**config.mk**
```make
export PLATFORM = ihp-sg13g2
export DESIGN_NAME = pulse_bank
export DESIGN_NICKNAME = d
export VERILOG_FILES = /design/src/rtl/pulse_bank.sv
export SDC_FILE = /design/constraint.sdc
export NUM_CORES = 1
export LEC_CHECK = 0
export BUFFER_PORTS_ARGS = -buffer_cell sg13g2_buf_2
export CAP_MARGIN = 20
export CORE_MARGIN = 24
export CORE_UTILIZATION = 55
export CTS_CLUSTER_SIZE = 8
export DETAILED_ROUTE_END_ITERATION = 10
export GPL_TIMING_DRIVEN = 0
export PLACE_DENSITY = 0.72
export SLEW_MARGIN = 30
export SYNTH_ARGS = -nofsm -noshare
export SYNTH_HDL_FRONTEND = slang
export SYNTH_SLANG_ARGS = --single-unit
```
**constraint.sdc**
```tcl
create_clock -name clk -period 1.7 [get_ports clk]
set_input_delay 0.17 -clock clk [delete_from_list [all_inputs] [get_ports clk]]
set_output_delay 0.17 -clock clk [all_outputs]
set_load 0.03 [all_outputs]
```
**src/rtl/pulse_bank.sv**
```systemverilog
// pulse_bank: bank of independent programmable pulse/toggle/oneshot
// generators sharing one enable, one sync strobe and one config port.
// Ports: clk, rst (sync, active-high), ena, sync, cfg_wr, cfg_ch,
//   cfg_ticks, cfg_mode -> out[CHANNELS], active[CHANNELS].
module pulse_bank #(
  parameter int N        = 8,
  parameter int CHANNELS = 4,
  localparam int W       = (CHANNELS > 1) ? $clog2(CHANNELS) : 1
) (
  input  logic                clk,
  input  logic                rst,
  input  logic                ena,
  input  logic                sync,
  input  logic                cfg_wr,
  input  logic [W-1:0]        cfg_ch,
  input  logic [N-1:0]        cfg_ticks,
  input  logic [1:0]          cfg_mode,
  output logic [CHANNELS-1:0] out,
  output logic [CHANNELS-1:0] active
);

  typedef enum logic [1:0] {
    M_OFF     = 2'b00,
    M_PULSE   = 2'b01,
    M_TOGGLE  = 2'b10,
    M_ONESHOT = 2'b11
  } mode_t;

  logic [N-1:0] ticks   [CHANNELS];
  mode_t        mode    [CHANNELS];
  logic [N-1:0] cnt     [CHANNELS];
  logic         armed   [CHANNELS];

  logic [N-1:0] ticks_n [CHANNELS];
  mode_t        mode_n  [CHANNELS];
  logic [N-1:0] cnt_n   [CHANNELS];
  logic         armed_n [CHANNELS];
  logic [CHANNELS-1:0] out_n;
  logic [CHANNELS-1:0] active_n;

  logic [31:0] ch_idx;
  assign ch_idx = 32'(cfg_ch);

  always_comb begin
    for (int i = 0; i < CHANNELS; i++) begin
      logic run;
      logic ev;
      ticks_n[i] = ticks[i];
      mode_n[i]  = mode[i];
      cnt_n[i]   = cnt[i];
      armed_n[i] = armed[i];
      out_n[i]   = 1'b0;
      run        = 1'b0;
      ev         = 1'b0;
      if (cfg_wr && ch_idx == 32'(i)) begin
        ticks_n[i] = cfg_ticks;
        mode_n[i]  = mode_t'(cfg_mode);
        cnt_n[i]   = '0;
        armed_n[i] = 1'b1;
      end else if (sync) begin
        cnt_n[i]   = '0;
        armed_n[i] = 1'b1;
      end else if (mode[i] == M_OFF) begin
        cnt_n[i]   = '0;
      end else begin
        run = ena && armed[i];
        // >= rather than == so a stale cnt above ticks recovers at once
        ev  = run && (cnt[i] >= ticks[i]);
        if (run)
          cnt_n[i] = ev ? '0 : cnt[i] + 1'b1;
        unique case (mode[i])
          M_PULSE:   out_n[i] = ev;
          M_TOGGLE:  out_n[i] = ev ? ~out[i] : out[i];
          M_ONESHOT: begin
            out_n[i] = ev;
            if (ev)
              armed_n[i] = 1'b0;
          end
          default:   out_n[i] = 1'b0;
        endcase
      end
      active_n[i] = (mode_n[i] != M_OFF) && armed_n[i];
    end
  end

  always_ff @(posedge clk) begin
    if (rst) begin
      for (int i = 0; i < CHANNELS; i++) begin
        ticks[i] <= '0;
        mode[i]  <= M_OFF;
        cnt[i]   <= '0;
        armed[i] <= 1'b0;
      end
      out    <= '0;
      active <= '0;
    end else begin
      for (int i = 0; i < CHANNELS; i++) begin
        ticks[i] <= ticks_n[i];
        mode[i]  <= mode_n[i];
        cnt[i]   <= cnt_n[i];
        armed[i] <= armed_n[i];
      end
      out    <= out_n;
      active <= active_n;
    end
  end

endmodule

```
**ihp-sg13g2_excerpts/config.mk**
```make
# Some lines of ihp-sg13g2/config.mk
# The design's config.mk overrides what is set with ?=.
export DONT_USE_CELLS += \
sg13g2_lgcp_1 \
sg13g2_sighold \
sg13g2_slgcp_1 \
sg13g2_dfrbp_2
export IO_PLACER_V ?= Metal2
export IO_PLACER_H ?= Metal3
export CORE_MARGIN ?= 17.5
export PLACE_DENSITY ?= 0.65
export MIN_ROUTING_LAYER    ?= Metal2
export MAX_ROUTING_LAYER    ?= Metal5
```
**ihp-sg13g2_excerpts/tech.lef**
```lef
# Some lines of ihp-sg13g2/lef/sg13g2_tech.lef
LAYER Metal2
  TYPE ROUTING ;
  DIRECTION VERTICAL ;
  PITCH 0.48 ;
  WIDTH 0.20 ;
END Metal2
LAYER Metal3
  TYPE ROUTING ;
  DIRECTION HORIZONTAL ;
  PITCH 0.42 ;
  WIDTH 0.20 ;
END Metal3
LAYER Metal4
  TYPE ROUTING ;
  DIRECTION VERTICAL ;
  PITCH 0.48 ;
  WIDTH 0.20 ;
END Metal4
LAYER Metal5
  TYPE ROUTING ;
  DIRECTION HORIZONTAL ;
  PITCH 0.42 ;
  WIDTH 0.20 ;
END Metal5
# Some lines of ihp-sg13g2/lef/sg13g2_stdcell.lef
SITE CoreSite
  CLASS CORE ;
  SIZE 0.48 BY 3.78 ;
END CoreSite
```
**ihp-sg13g2_excerpts/setRC.tcl**
```tcl
# Some lines of ihp-sg13g2/setRC.tcl
# kohm/um and pF/um, for estimates until the routed wires are extracted.
set_layer_rc -layer Metal2 -resistance 2.53519E-03 -capacitance 1.69121E-04
set_layer_rc -layer Metal3 -resistance 1.54329E-03 -capacitance 1.82832E-04
set_layer_rc -layer Metal4 -resistance 6.31424E-04 -capacitance 1.66454E-04
set_layer_rc -layer Metal5 -resistance 6.84051E-04 -capacitance 8.57431E-05
set_wire_rc -signal -resistance 2.07259E-03 -capacitance 1.73072E-04
set_wire_rc -clock -resistance 2.48603E-03 -capacitance 1.44812E-04
```
**ihp-sg13g2_excerpts/cells.lib**
```liberty
/* Excerpt of the cell library that the flow read, with its values unchanged. Cells: for some kinds
   of gate, the type with the most total area after synthesis of run 1. It also covers part of the
   worst setup path after synthesis of run 1. Some of that path's arcs have their delay table, with
   only the index points near the path's slews and loads. Of an arc's conditions, only those that
   set its delay on the path are kept. Other cells, attributes and tables are omitted. */
/* ihp-sg13g2/lib/sg13g2_stdcell_typ_1p20V_25C.lib */
library (sg13g2_stdcell_typ_1p20V_25C) {
  delay_model : table_lookup;
  capacitive_load_unit (1,pf);
  leakage_power_unit : "1pW";
  time_unit : "1ns";
  voltage_unit : "1V";
  input_threshold_pct_fall : 50;
  input_threshold_pct_rise : 50;
  nom_temperature : 25;
  nom_voltage : 1.2;
  output_threshold_pct_fall : 50;
  output_threshold_pct_rise : 50;
  slew_lower_threshold_pct_fall : 20;
  slew_lower_threshold_pct_rise : 20;
  slew_upper_threshold_pct_fall : 80;
  slew_upper_threshold_pct_rise : 80;
  operating_conditions (sg13g2_stdcell_typ_1p20V_25C) {
    process : 1;
    temperature : 25;
    voltage : 1.2;
  }
  lu_table_template (TIMING_DELAY_7x7ds1) {
    variable_1 : input_net_transition;
    variable_2 : total_output_net_capacitance;
  }
  cell (sg13g2_a21oi_1) {
    area : 9.072;
    cell_leakage_power : 114.477;
    pin (Y) {
      direction : "output";
      function : "!((A1*A2)+B1)";
      max_capacitance : 0.3;
    }
    pin (A1) {
      direction : "input";
      capacitance : 0.00301392;
      rise_capacitance : 0.00298592;
      fall_capacitance : 0.00304192;
    }
    pin (A2) {
      direction : "input";
      capacitance : 0.00304949;
      rise_capacitance : 0.00309582;
      fall_capacitance : 0.00300316;
    }
    pin (B1) {
      direction : "input";
      capacitance : 0.00287829;
      rise_capacitance : 0.0029488;
      fall_capacitance : 0.00280779;
    }
  }
  cell (sg13g2_and2_1) {
    area : 9.072;
    pin (X) {
      direction : "output";
      function : "(A*B)";
      max_capacitance : 0.3;
      timing () {
        related_pin : "A";
        timing_sense : positive_unate;
        timing_type : combinational;
        cell_rise (TIMING_DELAY_7x7ds1) {
          index_1 ("0.0186, 0.0966, 0.174");
          index_2 ("0.001, 0.0234");
          values ( \
            "0.0662975, 0.135082", \
            "0.0984872, 0.168245", \
            "0.119611, 0.190195" \
          );
        }
      }
    }
    pin (A) {
      direction : "input";
      capacitance : 0.00254256;
      rise_capacitance : 0.00254437;
      fall_capacitance : 0.00254074;
    }
    pin (B) {
      direction : "input";
      capacitance : 0.00253612;
      rise_capacitance : 0.0025895;
      fall_capacitance : 0.00248274;
    }
  }
  cell (sg13g2_buf_2) {
    area : 9.072;
    pin (X) {
      direction : "output";
      function : "A";
      max_capacitance : 0.6;
      timing () {
        related_pin : "A";
        timing_sense : positive_unate;
        timing_type : combinational;
        cell_rise (TIMING_DELAY_7x7ds1) {
          index_1 ("0.0186, 0.0966");
          index_2 ("0.001, 0.0468");
          values ( \
            "0.0560683, 0.126202", \
            "0.0935084, 0.164723" \
          );
        }
      }
    }
    pin (A) {
      direction : "input";
      capacitance : 0.00261926;
      rise_capacitance : 0.002663;
      fall_capacitance : 0.00257552;
    }
  }
  cell (sg13g2_dfrbpq_1) {
    area : 48.9888;
    cell_leakage_power : 510.516;
    pin (Q) {
      direction : "output";
      function : "IQ";
      max_capacitance : 0.3;
    }
    pin (CLK) {
      direction : "input";
      capacitance : 0.00276968;
      rise_capacitance : 0.00296935;
      fall_capacitance : 0.00253673;
    }
    pin (D) {
      direction : "input";
      capacitance : 0.00141962;
      rise_capacitance : 0.00140953;
      fall_capacitance : 0.00142972;
    }
    pin (RESET_B) {
      direction : "input";
      capacitance : 0.00508666;
      rise_capacitance : 0.00509659;
      fall_capacitance : 0.00507838;
    }
    ff (IQ,IQN) {
      clear : "RESET_B'";
      clocked_on : "CLK";
      next_state : "D";
    }
  }
  cell (sg13g2_nand2_1) {
    area : 7.2576;
    cell_leakage_power : 81.2456;
    pin (Y) {
      direction : "output";
      function : "!(A*B)";
      max_capacitance : 0.3;
    }
    pin (A) {
      direction : "input";
      capacitance : 0.00288593;
      rise_capacitance : 0.00292764;
      fall_capacitance : 0.00284422;
    }
    pin (B) {
      direction : "input";
      capacitance : 0.00297812;
      rise_capacitance : 0.00309603;
      fall_capacitance : 0.0028602;
    }
  }
  cell (sg13g2_nand4_1) {
    area : 10.8864;
    pin (Y) {
      direction : "output";
      function : "!(A*B*C*D)";
      max_capacitance : 0.3;
      timing () {
        related_pin : "C";
        timing_sense : negative_unate;
        timing_type : combinational;
        cell_fall (TIMING_DELAY_7x7ds1) {
          index_1 ("0.0186, 0.0966, 0.174");
          index_2 ("0.001, 0.0234, 0.039");
          values ( \
            "0.0791897, 0.257114, 0.379621", \
            "0.10484, 0.287102, 0.410026", \
            "0.122763, 0.31317, 0.436788" \
          );
        }
      }
    }
    pin (A) {
      direction : "input";
      capacitance : 0.00287103;
      rise_capacitance : 0.00290247;
      fall_capacitance : 0.00283958;
    }
    pin (B) {
      direction : "input";
      capacitance : 0.00301034;
      rise_capacitance : 0.00310698;
      fall_capacitance : 0.00291369;
    }
    pin (C) {
      direction : "input";
      capacitance : 0.00302907;
      rise_capacitance : 0.00313842;
      fall_capacitance : 0.00291972;
    }
    pin (D) {
      direction : "input";
      capacitance : 0.00299934;
      rise_capacitance : 0.00312127;
      fall_capacitance : 0.00287742;
    }
  }
  cell (sg13g2_nor3_2) {
    area : 16.3296;
    pin (Y) {
      direction : "output";
      function : "!(A+B+C)";
      max_capacitance : 0.6;
      timing () {
        related_pin : "C";
        timing_sense : negative_unate;
        timing_type : combinational;
        cell_rise (TIMING_DELAY_7x7ds1) {
          index_1 ("0.0186, 0.0966");
          index_2 ("0.001, 0.0468");
          values ( \
            "0.0462979, 0.253526", \
            "0.0695274, 0.282839" \
          );
        }
      }
    }
    pin (A) {
      direction : "input";
      capacitance : 0.00575969;
      rise_capacitance : 0.00569391;
      fall_capacitance : 0.00582547;
    }
    pin (B) {
      direction : "input";
      capacitance : 0.0057518;
      rise_capacitance : 0.00575015;
      fall_capacitance : 0.00575344;
    }
    pin (C) {
      direction : "input";
      capacitance : 0.00557185;
      rise_capacitance : 0.00574315;
      fall_capacitance : 0.00540054;
    }
  }
  cell (sg13g2_xnor2_1) {
    area : 14.5152;
    cell_leakage_power : 194.767;
    pin (Y) {
      direction : "output";
      function : "!(A^B)";
      max_capacitance : 0.3;
      timing () {
        related_pin : "B";
        timing_sense : positive_unate;
        timing_type : combinational;
        when : "A";
        cell_fall (TIMING_DELAY_7x7ds1) {
          index_1 ("0.0186, 0.0966, 0.174");
          index_2 ("0.001, 0.0234");
          values ( \
            "0.0719399, 0.16319", \
            "0.103958, 0.197621", \
            "0.124748, 0.219568" \
          );
        }
      }
    }
    pin (A) {
      direction : "input";
      capacitance : 0.00562179;
      rise_capacitance : 0.00565498;
      fall_capacitance : 0.0055886;
    }
    pin (B) {
      direction : "input";
      capacitance : 0.00508831;
      rise_capacitance : 0.00510961;
      fall_capacitance : 0.00506701;
    }
  }
}
```
After elaboration in Yosys (flattened, before gate mapping)
Memory sizes are Yosys's and may differ from the RTL's.
Index checks and enable logic that the tools add are counted.

cells by class
  divide/modulo/power cells = 0
  reduce and logical (&&, ||, !) cells = 33
  shifts and indexed selects = 0
  $add $sub $neg = 4
  muxes and demuxes = 75
  multiply operators = 0
  bitwise operators = 20
  eq/ne operators = 19
  $lt $le $gt $ge = 4

operators with widths
  cell                   count
  $mux W8                32
  $add A8 B1 Y8 const B  4
  $ge A8 B8 Y1           4
  $logic_not A32 Y1      1
  $mux W1                31
  $eq A2 B2 Y1 const B   10
  $logic_and A1 B1 Y1    16
  $mux W2                8
  $or A1 B1 Y1           16
  $reduce_or A4 Y1       4
  $eq A2 B1 Y1 const B   5
  $logic_not A2 Y1       4
  $ne A2 B2 Y1 const B   4
  $pmux W1 S2            4
  $reduce_bool A2 Y1     4
  $reduce_or A2 Y1       4
  $not A1 Y1             4

word-level totals
  bits in latches = 0
  register bits = 8
  memories kept = 4
  output and inout bits = 8
  input bits = 17
  memory bits (writable) = 76
  word-level logic and storage cells = 164
  ROM bits = 0

memories
  memory  depth  bits a word  rd ports  clocked after Yosys merged registers in  write ports  RTL line  RTL
  cnt     4      8            4         0                                        4            31        logic [N-1:0] cnt [CHANNELS];
  ticks   4      8            4         0                                        4            29        logic [N-1:0] ticks [CHANNELS];
  mode    4      2            4         0                                        4            30        mode_t mode [CHANNELS];
  armed   4      1            4         0                                        4            32        logic armed [CHANNELS];

Depth between registers and ports, before layout
Gate-level depths: netlist of run 1.
An unclocked memory read counts as a cell.

  depth in word-level cells = 9
  gate-level depth with buffers = 8
  depth with buffers taken out = 6

Least setup slack after synthesis of run 1
Ideal clock, no wire load.

  path kind = input to register
  start point = input ena
  end point = memory cnt[3][7]
  arrival = 921 ps
  buffers on the path = 2
  library setup time = 126 ps
  data required time = 1574 ps
  stages = 8
  path slack = 653 ps
  path through = buf_16 -> and2_1 -> buf_2 -> nand4_1 -> nor2_2 -> nand3_1 -> xnor2_1 -> nor3_2

RTL lines
  what         RTL line  RTL
  from (decl)  12        input logic ena,
  to (decl)    31

Cells and area after synthesis of run 1, for the excerpt's cell types
cells by type
  cell type                      count  area (sq um)
  dfrbpq_1                       84     4115.1
  nand2_1                        108    783.8
  a21oi_1                        56     508.0
  xnor2_1                        20     290.3
  and2_1                         8      72.6
  nand4_1                        5      54.4
  buf_2                          4      36.3
  nor3_2                         1      16.3
  types not in the excerpt (29)  234    2247.9
  all cells                      520    8124.7

Slew, load and delay along the worst setup path after synthesis of run 1
Ideal clock, no wire load.

start of the path
  path kind = input to register
  arrival at the input port = 0.1700 ns

arcs
  cell type  arc     edge in and out  input transition (ns)  fanout  output load (pF)  cell delay (ns)  output arrival (ns)
  buf_16     A to X  rise to rise     0.0000                 10      0.0303            0.0528           0.2228
  and2_1     A to X  rise to rise     0.0207                 1       0.0027            0.0723           0.2950
  buf_2      A to X  rise to rise     0.0263                 5       0.0152            0.0815           0.3766
  nand4_1    C to Y  rise to fall     0.0428                 2       0.0105            0.1634           0.5399
  nor2_2     B to Y  fall to rise     0.1551                 3       0.0113            0.1033           0.6433
  nand3_1    C to Y  rise to fall     0.0864                 1       0.0051            0.1050           0.7482
  xnor2_1    B to Y  fall to fall     0.0753                 1       0.0054            0.1135           0.8617
  nor3_2     C to Y  fall to rise     0.0549                 1       0.0014            0.0590           0.9207

at the end point
  arrival = 0.9207 ns
  data required time = 1.5740 ns
  path slack = 0.6532 ns

==> impl_metrics.json, run 1 <==
{
  "outcome": "finished, violations left",
  "violations": "fanout limit",
  "antenna_left": 0,
  "grt_pass1_vias": 3767,
  "path_class": "reg -> reg",
  "crit_path_max_fanout": 8,
  "powerDensity_nw_per_um2": 445,
  "coreArea_um2": 14200,
  "avgSynthCellArea_um2": 15.6,
  "setup_violations": 0,
  "critPathLaunchType": "register",
  "hold_violations": 0,
  "synth_top_area_frac": 0.506,
  "tritoncts": "done",
  "rsz0062_at_grt": "no",
  "fin_nets": 675,
  "syn-cell-area_um2": 8120,
  "whs_path_depth": 3,
  "maxCapViolations": 0,
  "power.leakage_nw": 339,
  "drc_errors": 0,
  "drt_first_iter_violations": 208,
  "wl_per_cell_um": 20.8,
  "pin_count": 25,
  "synth.area.mux_share": 0.00223,
  "whs_ns": 0.0504,
  "final_max_slew_viol_count": 0,
  "synth-xor-area-share": 0.0500,
  "grt_pass1_wl_mm": 23.2,
  "vias": 3714,
  "ff2ff_setup_slack_ns": 0.29,
  "finalCritPeriodShare": 0.832,
  "initial_core_util": 0.571,
  "gr-total-overflow": 0,
  "cp-end-kind": "register",
  "htreeDepth": 4,
  "grt_max_degree": 17,
  "holdCritStartpoint": "cfg_ticks[7]",
  "max-vdd-ir-drop_mv": 5.00,
  "hpwlAfterDp_mm": 10.9,
  "fmax_mhz": 707,
  "rr_endpoint": "out[3]$_SDFFE_PP0P_",
  "root_buffer": "buf_4",
  "cts_resized": 0,
  "die_area_um2": 28700,
  "r2r_start": "armed[3]$_SDFF_PP0_",
  "fin_crit_ns": 1.41,
  "routed_wl_mm": 13.9,
  "grt_use_total": 0.0693,
  "yosysSeqAreaShare": 0.506,
  "cts.clk_slew.worst_paths_ns": 0.03,
  "rr_worst_depth": 8,
  "die_x_um": 170,
  "layout_common_cells": "108 x nand2_1, 84 x dfrbpq_1, 84 x tiehi",
  "die_h_um": 170,
  "cts_max_path_buffers": 2,
  "fin_skew_ns": 0.0107,
  "yosys_warnings": 1,
  "via_per_inst": 5.56,
  "clk_latency_ns": 0.34,
  "tapCellCount": 0,
  "postCtsSetupBuffers": 0,
  "ctsHoldBuffers": 0,
  "hold_path_class": "in -> reg",
  "synthSimpleGateAreaFrac": 0.262,
  "synth_area_leaders": "dfrbpq_1 51%, nand2_1 9.6%, a21oi_1 6.3%",
  "row_count": 31,
  "area_growth_pct": 16.7,
  "syn_inst": 520,
  "port_buffers": 20,
  "synth-compound-area-share": 0.124,
  "cts_sinks": 84,
  "worstPathRequired_ns": 1.92,
  "cp.arrival_ns": 1.64,
  "numCtsBuffers": 17,
  "synth_area_leader_cell": "dfrbpq_1",
  "dr.pass1.iters": 4,
  "worstMarginPinSlew_ns": 0.260,
  "antennaDiodeCount": 0,
  "drive_above_1_share": 0.0853,
  "antenna_found_initial": 0,
  "hold_end": "ticks[0][7]$_SDFFE_PP0P_",
  "relSlewSlack": 0.896,
  "fanout_violations": 1,
  "synth_comb_area_leader": "simple AND/OR/NAND/NOR gates",
  "final_common_cell": "nand2_1",
  "ys_types": 37,
  "gp_congestion": 0.508,
  "ys_seq_elements": 84,
  "tns_ns": 0
}
-- worst max-delay path, stage by stage, from the launching register on --
cell and delay, ns:
dfrbpq_1 0.23, nand2_2 0.11, a21oi_1 0.09, nand4_1 0.14, a221oi_1 0.13, a21o_1 0.13
buf_8 0.08, buf_1 0.19, mux2_1 0.20
-- final cells by class --
cell class,instances,area (um2)
fill,706,4750
sequential,84,4120
multi-input combinational,380,3570
tie,84,610
clock buffer,17,392
timing repair buffer,36,298
buffer,25,274
inverter,30,163
clock inverter,12,65.3
-- through the flow --
| step | util | instance area, um2 | worst slack (ns) | total power, mW | cells |
|---|---|---|---|---|---|
| 6_report | 0.666 | 9480 | 0.285 | 4.22 | 668 |
| 5_1_grt | 0.666 | 9480 | 0.169 | 4.37 | 668 |
| 4_1_cts | 0.666 | 9480 | 0.269 | 4.25 | 668 |
| 3_5_place_dp | 0.634 | 9020 | 0.0796 | 2.99 | 639 |
| 3_3_place_gp | 0.626 | 8910 | 0.476 | 2.98 | 623 |
| 2_1_floorplan | - | 8730 | 0.653 | 2.92 | 603 |
-- worst max path at each step --
stage	startpoint	end	slack, ns	cells after the start
final	armed[3]$_SDFF_PP0_	out[3]$_SDFFE_PP0P_	0.29	8
after global routing	armed[3]$_SDFF_PP0_	out[3]$_SDFFE_PP0P_	0.17	8
after CTS	armed[3]$_SDFF_PP0_	out[3]$_SDFFE_PP0P_	0.27	8
after detailed placement	ena	out[3]$_SDFFE_PP0P_	0.08	10
after global placement	cnt[1][3]$_SDFFE_PP0P_	active[1]$_SDFF_PP0_	0.48	6
after floorplan	ena	cnt[3][7]$_SDFFE_PP0P_	0.65	8
-- state kept, by name (all words and copies together) (netlist names) --
name and cells:
mode 8, active 4, ticks 32, out 4
armed 4, cnt 32
-- report_power, final --
| group | total (mW) | internal [mW] | switching (mW) |
|---|---|---|---|
| clock | 1.26 | 0.731 | 0.524 |
| sequential | 2.74 | 2.72 | 0.0211 |
| combinational | 0.224 | 0.0816 | 0.143 |
| total | 4.22 | 3.54 | 0.688 |
-- synthesized netlist by cell type, drive strengths merged --
cell type  count
tiehi          1
nor4           4
inv           30
and3           2
or2            8
nor2          32
a22oi          5
a21oi         56
and2           9
nand3         12
nand4          5
a221oi        13
xor2           8
nand2        109
xnor2         20
nand2b        25
o21ai         20
nor3          11
nand3b         4
mux2           1
dfrbpq        84
nor2b         24
or3            4
a21o           6
and4           2
buf           25
-- layer usage --
layer / global-route usage / part of all wire / up-vias / wire, um
Metal1: - / - / 1995 / -
Metal2: 0.179 / 0.53 / 1640 / 7440
Metal3: 0.107 / 0.44 / 79 / 6060
Metal4: 0 / 0.030 / 0 / 418
Metal5: 0 / 0 / - / 0
-- kinds of logic after synthesis --
kind of cell	Yosys count
other cells	1
flops	84
buf+inv	55
compound gates	100
mux	1
xor+xnor	28
simple gates	251
Note: power is estimated with default switching activity, not from simulation.
==> run 2, diff against run 1 <==
--- a/config.mk
+++ b/config.mk
@@ -5,14 +5,15 @@
 export SDC_FILE = /design/constraint.sdc
 export NUM_CORES = 1
 export LEC_CHECK = 0
+export ABC_AREA = 1
 export BUFFER_PORTS_ARGS = -buffer_cell sg13g2_buf_2
 export CAP_MARGIN = 20
 export CORE_MARGIN = 24
-export CORE_UTILIZATION = 55
+export CORE_UTILIZATION = 54
 export CTS_CLUSTER_SIZE = 8
 export DETAILED_ROUTE_END_ITERATION = 10
 export GPL_TIMING_DRIVEN = 0
-export PLACE_DENSITY = 0.72
+export PLACE_DENSITY = 0.74
 export SLEW_MARGIN = 30
 export SYNTH_ARGS = -nofsm -noshare
 export SYNTH_HDL_FRONTEND = slang
==> constraint.sdc (replaced) <==
create_clock -name clk -period 1.2 [get_ports clk]
set_input_delay 0.12 -clock clk [delete_from_list [all_inputs] [get_ports clk]]
set_output_delay 0.12 -clock clk [all_outputs]
set_load 0.03 [all_outputs]
==> run 2 against run 1 <==
- the run still ends with fanout limit unresolved
- global-route usage is 0.52 points lower
- sequential share of layout area is 0.80 points higher
- wire length is 5.5% lower
- utilization is 0.073 points higher
- clock skew is 0.0047 ns lower
- combinational power is 59% higher
- synthesized area is 4.4% lower
- sequential power is 43% higher
- flip-flop and latch count stayed put
- final cell count is 0.15% lower
- critical path type unchanged
==> impl_metrics.json, run 2 <==
{
  "htreeDepth": 4,
  "drt_first_iter_violations": 158,
  "port_buffers": 23,
  "drc_errors": 0,
  "ys_top_cells_by_count": "84 x dfrbpq_1, 77 x inv_1, 69 x a21oi_1, 62 x nand2_1, 51 x nor2_1",
  "setup_ws_ns": 0.0846,
  "crit_chain": "buf_1 > nand2_2 > nor2b_1 > and2_1 > nand2_2 > nor3_2 > nand2_1 > xnor2_1 > nor2_1",
  "relSlewSlack": 0.917,
  "grt_use_total": 0.0641,
  "routed_wl_mm": 13.2,
  "maxCapViolations": 0,
  "layout_common_cells": "89 x inv_1, 84 x tiehi, 76 x dfrbpq_1",
  "wl_per_cell_um": 19.7,
  "slowest_delay_ns": 0.20,
  "numCtsBuffers": 17,
  "power.leakage_nw": 327,
  "synthFlopType": "dfrbpq_1",
  "critPathLaunchType": "register",
  "worstPathRequired_ns": 1.42,
  "tritoncts": "done",
  "fin_crit_ns": 1.12,
  "crit_path_max_fanout": 4,
  "top_layer": "Metal4",
  "fmax_mhz": 897,
  "cts.clk_slew.worst_paths_ns": 0.04,
  "row_count": 31,
  "outcome": "finished, violations left",
  "hpwlAfterDp_mm": 9.92,
  "final-seq-area_um2": 4130,
  "tapCellCount": 0,
  "synth-compound-area-share": 0.147,
  "whs_ns": 0.0217,
  "area_growth_pct": 20.2,
  "cts_sinks": 84,
  "die_h_um": 168,
  "post-route-util": 0.667,
  "syn_inst": 507,
  "dr.pass1.iters": 4,
  "multi_input_area_um2": 3040,
  "max-vdd-ir-drop_mv": 17.0,
  "path_class": "reg -> reg",
  "fanout_violations": 1,
  "drive_above_1_share": 0.163,
  "die_area_um2": 28200,
  "final_max_slew_viol_count": 0,
  "synth_comb_area_leader": "simple AND/OR/NAND/NOR gates",
  "clk_latency_ns": 0.34,
  "grt_max_degree": 17,
  "yosysSeqAreaShare": 0.530,
  "powerDensity_nw_per_um2": 650,
  "die_x_um": 168,
  "largestRegisters": "cnt: 32 flops, ticks: 32 flops, mode: 8 flops",
  "dp_slack_ns": -0.0896,
  "route.layer.metal2.wl_mm": 7.54,
  "cts_max_path_buffers": 2,
  "synth_area_leader_cell": "dfrbpq_1",
  "violations": "fanout limit",
  "antennaDiodeCount": 0,
  "pin_count": 25,
  "worstMarginPinSlew_ns": 0.209,
  "synth_area_leaders": "dfrbpq_1 53%, a21oi_1 8.1%, nand2_1 5.8%",
  "metal4_length_um": 419,
  "ys_seq_elements": 84,
  "synth.area.mux_share": 0,
  "gp_congestion": 0.493,
  "cp-end-kind": "register",
  "via_per_inst": 5.25,
  "grt_pass1_vias": 3475,
  "hold_path_class": "in -> reg",
  "nFillCells": 729,
  "cp_slowest_cell": "dfrbpq_2",
  "coreArea_um2": 14000,
  "avgSynthCellArea_um2": 15.3,
  "grt_pass1_wl_mm": 21.0,
  "hold_violations": 0,
  "fin_skew_ns": 0.00602,
  "fin_nets": 674,
  "syn-cell-area_um2": 7770,
  "wl_metal3_mm": 5.20,
  "root_buffer": "buf_4",
  "ys_types": 26,
  "antenna_left": 0,
  "synthMostInstantiatedCell": "dfrbpq_1",
  "vias": 3500,
  "cp_common_cell": "nand2_2",
  "setup_violations": 0,
  "initial_core_util": 0.555,
  "synthSimpleGateAreaFrac": 0.206,
  "antenna_found_initial": 0,
  "yosys_warnings": 1,
  "finalCritPeriodShare": 0.929,
  "synth_top_area_frac": 0.530,
  "cp.arrival_ns": 1.34,
  "final_common_cell": "inv_1",
  "synth-xor-area-share": 0.0318,
  "gr-total-overflow": 0
}
run 2: final cells by class:
| class | instances | share of cell area |
|---|---|---|
| tie | 84 | 0.0653 |
| timing repair buffer | 48 | 0.0487 |
| sequential | 84 | 0.442 |
| multi-input combinational | 323 | 0.325 |
| buffer | 12 | 0.0150 |
| clock inverter | 12 | 0.00699 |
| inverter | 87 | 0.0550 |
| clock buffer | 17 | 0.0419 |
run 2: layer usage:
metal / global-route usage / vias up
Metal3: 0.0929 / 67
Metal4: 0 / 0
Metal2: 0.173 / 1512
Metal1: - / 1921
Metal5: 0 / -
run 2: worst max-delay path, delay by kind of cell (launching register included):
kind	cells	cell delay, ns
buf+inv	1	0.08
xor+xnor	1	0.10
simple gates	7	0.60
flops	1	0.20
run 2: kinds of logic after synthesis:
group,after synthesis
compound gates,123
xor+xnor,17
buf+inv,99
simple gates,183
flops,84
other cells,1
run 2: final timing paths:
| check | start | cells after the start | endpoint | slack, ns |
|---|---|---|---|---|
| setup reg to reg | cnt[2][0]$_SDFFE_PP0P_ | 9 | cnt[2][7]$_SDFFE_PP0P_ | 0.08 |
| hold reg to reg | ticks[0][5]$_SDFFE_PP0P_ | 2 | ticks[0][5]$_SDFFE_PP0P_ | 0.31 |
| hold / removal | cfg_mode[0] | 3 | mode[3][0]$_SDFF_PP0_ | 0.02 |
| setup / recovery | cnt[2][0]$_SDFFE_PP0P_ | 9 | cnt[2][7]$_SDFFE_PP0P_ | 0.08 |
run 2: timing repair:
item,CTS,global route
endpoints found under the hold margin,7,3
hold buffers,4,3
setup buffers,0,6
resized for setup,0,17
setup endpoints to repair,0,21
run 2: where the power goes:
| group | switching, mW | total (mW) | internal, mW |
|---|---|---|---|
| Clock | 0.764 | 1.80 | 1.04 |
| Sequential | 0.0313 | 3.92 | 3.89 |
| Combinational | 0.231 | 0.356 | 0.125 |
| Total | 1.03 | 6.07 | 5.05 |
run 2: metrics by stage:
step	power, mW	setup TNS (ns)	instances	area, um2
floorplan	4.17	0	590	8370
global placement	4.26	0	613	8580
detailed placement	4.28	-1.01	625	8670
CTS	6.08	0	658	9190
global route	6.27	-0.0854	667	9340
finish	6.07	0	667	9340
==> run 3, diff against run 2 <==
--- a/config.mk
+++ b/config.mk
@@ -13,7 +13,8 @@
 export CTS_CLUSTER_SIZE = 8
 export DETAILED_ROUTE_END_ITERATION = 10
 export GPL_TIMING_DRIVEN = 0
-export PLACE_DENSITY = 0.74
+export MAX_ROUTING_LAYER = Metal4
+export PLACE_DENSITY = 0.77
 export SLEW_MARGIN = 30
 export SYNTH_ARGS = -nofsm -noshare
 export SYNTH_HDL_FRONTEND = slang
==> run 3 against run 2 <==
- the run still ends with fanout limit unresolved
- sequential power about the same
- flip-flop and latch count stayed put
- non-clock buffer count is 4 higher
- die area unchanged
- design area rose by 0.49%
- combinational power about the same
- utilization rose by 0.32 points
- register-to-register slack is essentially flat
- worst hold slack got worse by 0.0096 ns
- via count shrank 1.2%
- final cell count grew 0.60%
- count of clock-buffer cells in the layout did not move
- critical path type unchanged
- critical endpoint is now cnt[0][2]$_SDFFE_PP0P_
- largest cell class unchanged
==> impl_metrics.json, run 3 (synthesized netlist as in run 2, its figures left out) <==
{
  "outcome": "finished, violations left",
  "violations": "fanout limit",
  "wl_metal3_mm": 4.98,
  "cts_sinks": 84,
  "hold_violations": 0,
  "grt_pass1_vias": 3374,
  "metal4_length_um": 476,
  "relSlewSlack": 0.922,
  "gp_congestion": 0.611,
  "clk_latency_ns": 0.34,
  "worstPathRequired_ns": 1.42,
  "area_growth_pct": 20.8,
  "ff2ff_setup_slack_ns": 0.08,
  "whs_path_depth": 3,
  "initial_core_util": 0.555,
  "antennaDiodeCount": 0,
  "path_class": "reg -> reg",
  "hold_path_class": "in -> reg",
  "fin_nets": 678,
  "max-vdd-ir-drop_mv": 11.1,
  "finalCritPeriodShare": 0.934,
  "pin_count": 25,
  "whs_ns": 0.0122,
  "route.layer.metal2.wl_mm": 7.45,
  "crit_path_max_fanout": 7,
  "rsz0062_at_grt": "yes",
  "grt_use_total": 0.0871,
  "die_x_um": 168,
  "top_layer": "Metal4",
  "numCtsBuffers": 17,
  "hpwlAfterDp_mm": 9.98,
  "drc_errors": 0,
  "htreeDepth": 4,
  "post-route-util": 0.670,
  "via_per_inst": 5.15,
  "tns_ns": 0,
  "final_cells": 671,
  "die_h_um": 168,
  "setup_ws_ns": 0.0796,
  "cp.arrival_ns": 1.34,
  "placed_area_um2": 8670,
  "final_max_slew_viol_count": 0,
  "tapCellCount": 0,
  "routed_wl_mm": 12.9,
  "grt_pass1_wl_mm": 20.4,
  "placed_cells": 625,
  "final_area_um2": 9390,
  "drive_above_1_share": 0.173,
  "rr_worst_depth": 14,
  "layout_common_cells": "88 x inv_1, 84 x tiehi, 76 x dfrbpq_1",
  "worstMarginPinSlew_ns": 0.195,
  "critPathLaunchType": "register",
  "largestRegisters": "cnt: 32 flops, ticks: 32 flops, mode: 8 flops",
  "wl_per_cell_um": 19.2,
  "cts.clk_slew.worst_paths_ns": 0.03,
  "row_count": 31,
  "setup_violations": 0,
  "drt_first_iter_violations": 248,
  "grt_max_degree": 17,
  "power.leakage_nw": 330,
  "root_buffer": "buf_4",
  "maxCapViolations": 0,
  "powerDensity_nw_per_um2": 644,
  "total_power_mw": 6.05,
  "fin_skew_ns": 0.00313,
  "vias": 3458,
  "antenna_left": 0,
  "die_area_um2": 28200,
  "port_buffers": 23,
  "cp-end-kind": "register",
  "antenna_found_initial": 0,
  "tritoncts": "done",
  "coreArea_um2": 14000,
  "final_common_cell": "inv_1",
  "dr.pass1.iters": 4,
  "cts_max_path_buffers": 2,
  "fanout_violations": 1,
  "fmax_mhz": 893,
  "gr-total-overflow": 0,
  "fin_crit_ns": 1.12,
  "dp_slack_ns": -0.119
}
run 3: changes by cell type in the layout (fill, tap and decap cells not counted):
cell / before / now
nand2_1: 56 / 53
inv_1: 89 / 88
nor2_1: 51 / 47
nand2_2: 24 / 27
buf_2: 27 / 26
nor2_2: 3 / 7
buf_1: 22 / 28
inv_2: 4 / 5
dlygate4sd3_1: 7 / 6
run 3: area by class of cell:
type / count / area (um2)
Clock inverter: 12 / 65.3
Buffer: 12 / 140
Clock buffer: 17 / 392
Tie cell: 84 / 610
Timing Repair Buffer: 52 / 474
Sequential cell: 84 / 4130
Fill cell: 708 / 4620
Multi-Input combinational cell: 323 / 3060
Inverter: 87 / 515
run 3: worst paths after layout:
path / start / endpoint
worst max-delay path: cnt[0][1]$_SDFFE_PP0P_ / cnt[0][2]$_SDFFE_PP0P_
worst min-delay path: cfg_ticks[2] / ticks[0][2]$_SDFFE_PP0P_
worst max register to register: cnt[0][1]$_SDFFE_PP0P_ / cnt[0][2]$_SDFFE_PP0P_
worst min register to register: ticks[0][3]$_SDFFE_PP0P_ / ticks[0][3]$_SDFFE_PP0P_
run 3: layer usage:
metal   vias up  global-route usage
Metal5        -                   -
Metal4        0             0.00222
Metal3       77              0.0896
Metal1     1928                   -
Metal2     1453               0.169
run 3: report_power, final:
part	switching (mW)	internal, mW
Combinational	0.232	0.127
Clock	0.733	1.04
Sequential	0.0312	3.89
Total	0.996	5.05
run 3: worst max-delay path, stage by stage (launching register included):
cell,delay (ns)
dfrbpq_2,0.21
inv_4,0.04
nand2_2,0.04
nand2_1,0.03
nand3_1,0.08
nand2_1,0.05
nand2_1,0.05
nand2_1,0.04
nand2_1,0.05
nand2_1,0.05
nand2_2,0.06
nand2_2,0.05
nand2_2,0.11
buf_1,0.10
nor2_1,0.04
run 3: what timing repair did:
action,4_1_cts,5_1_grt
hold buffers,6,0
setup buffers,0,11
endpoints found under the setup margin,0,24
hold endpoints to repair,9,0
resized for setup,0,25
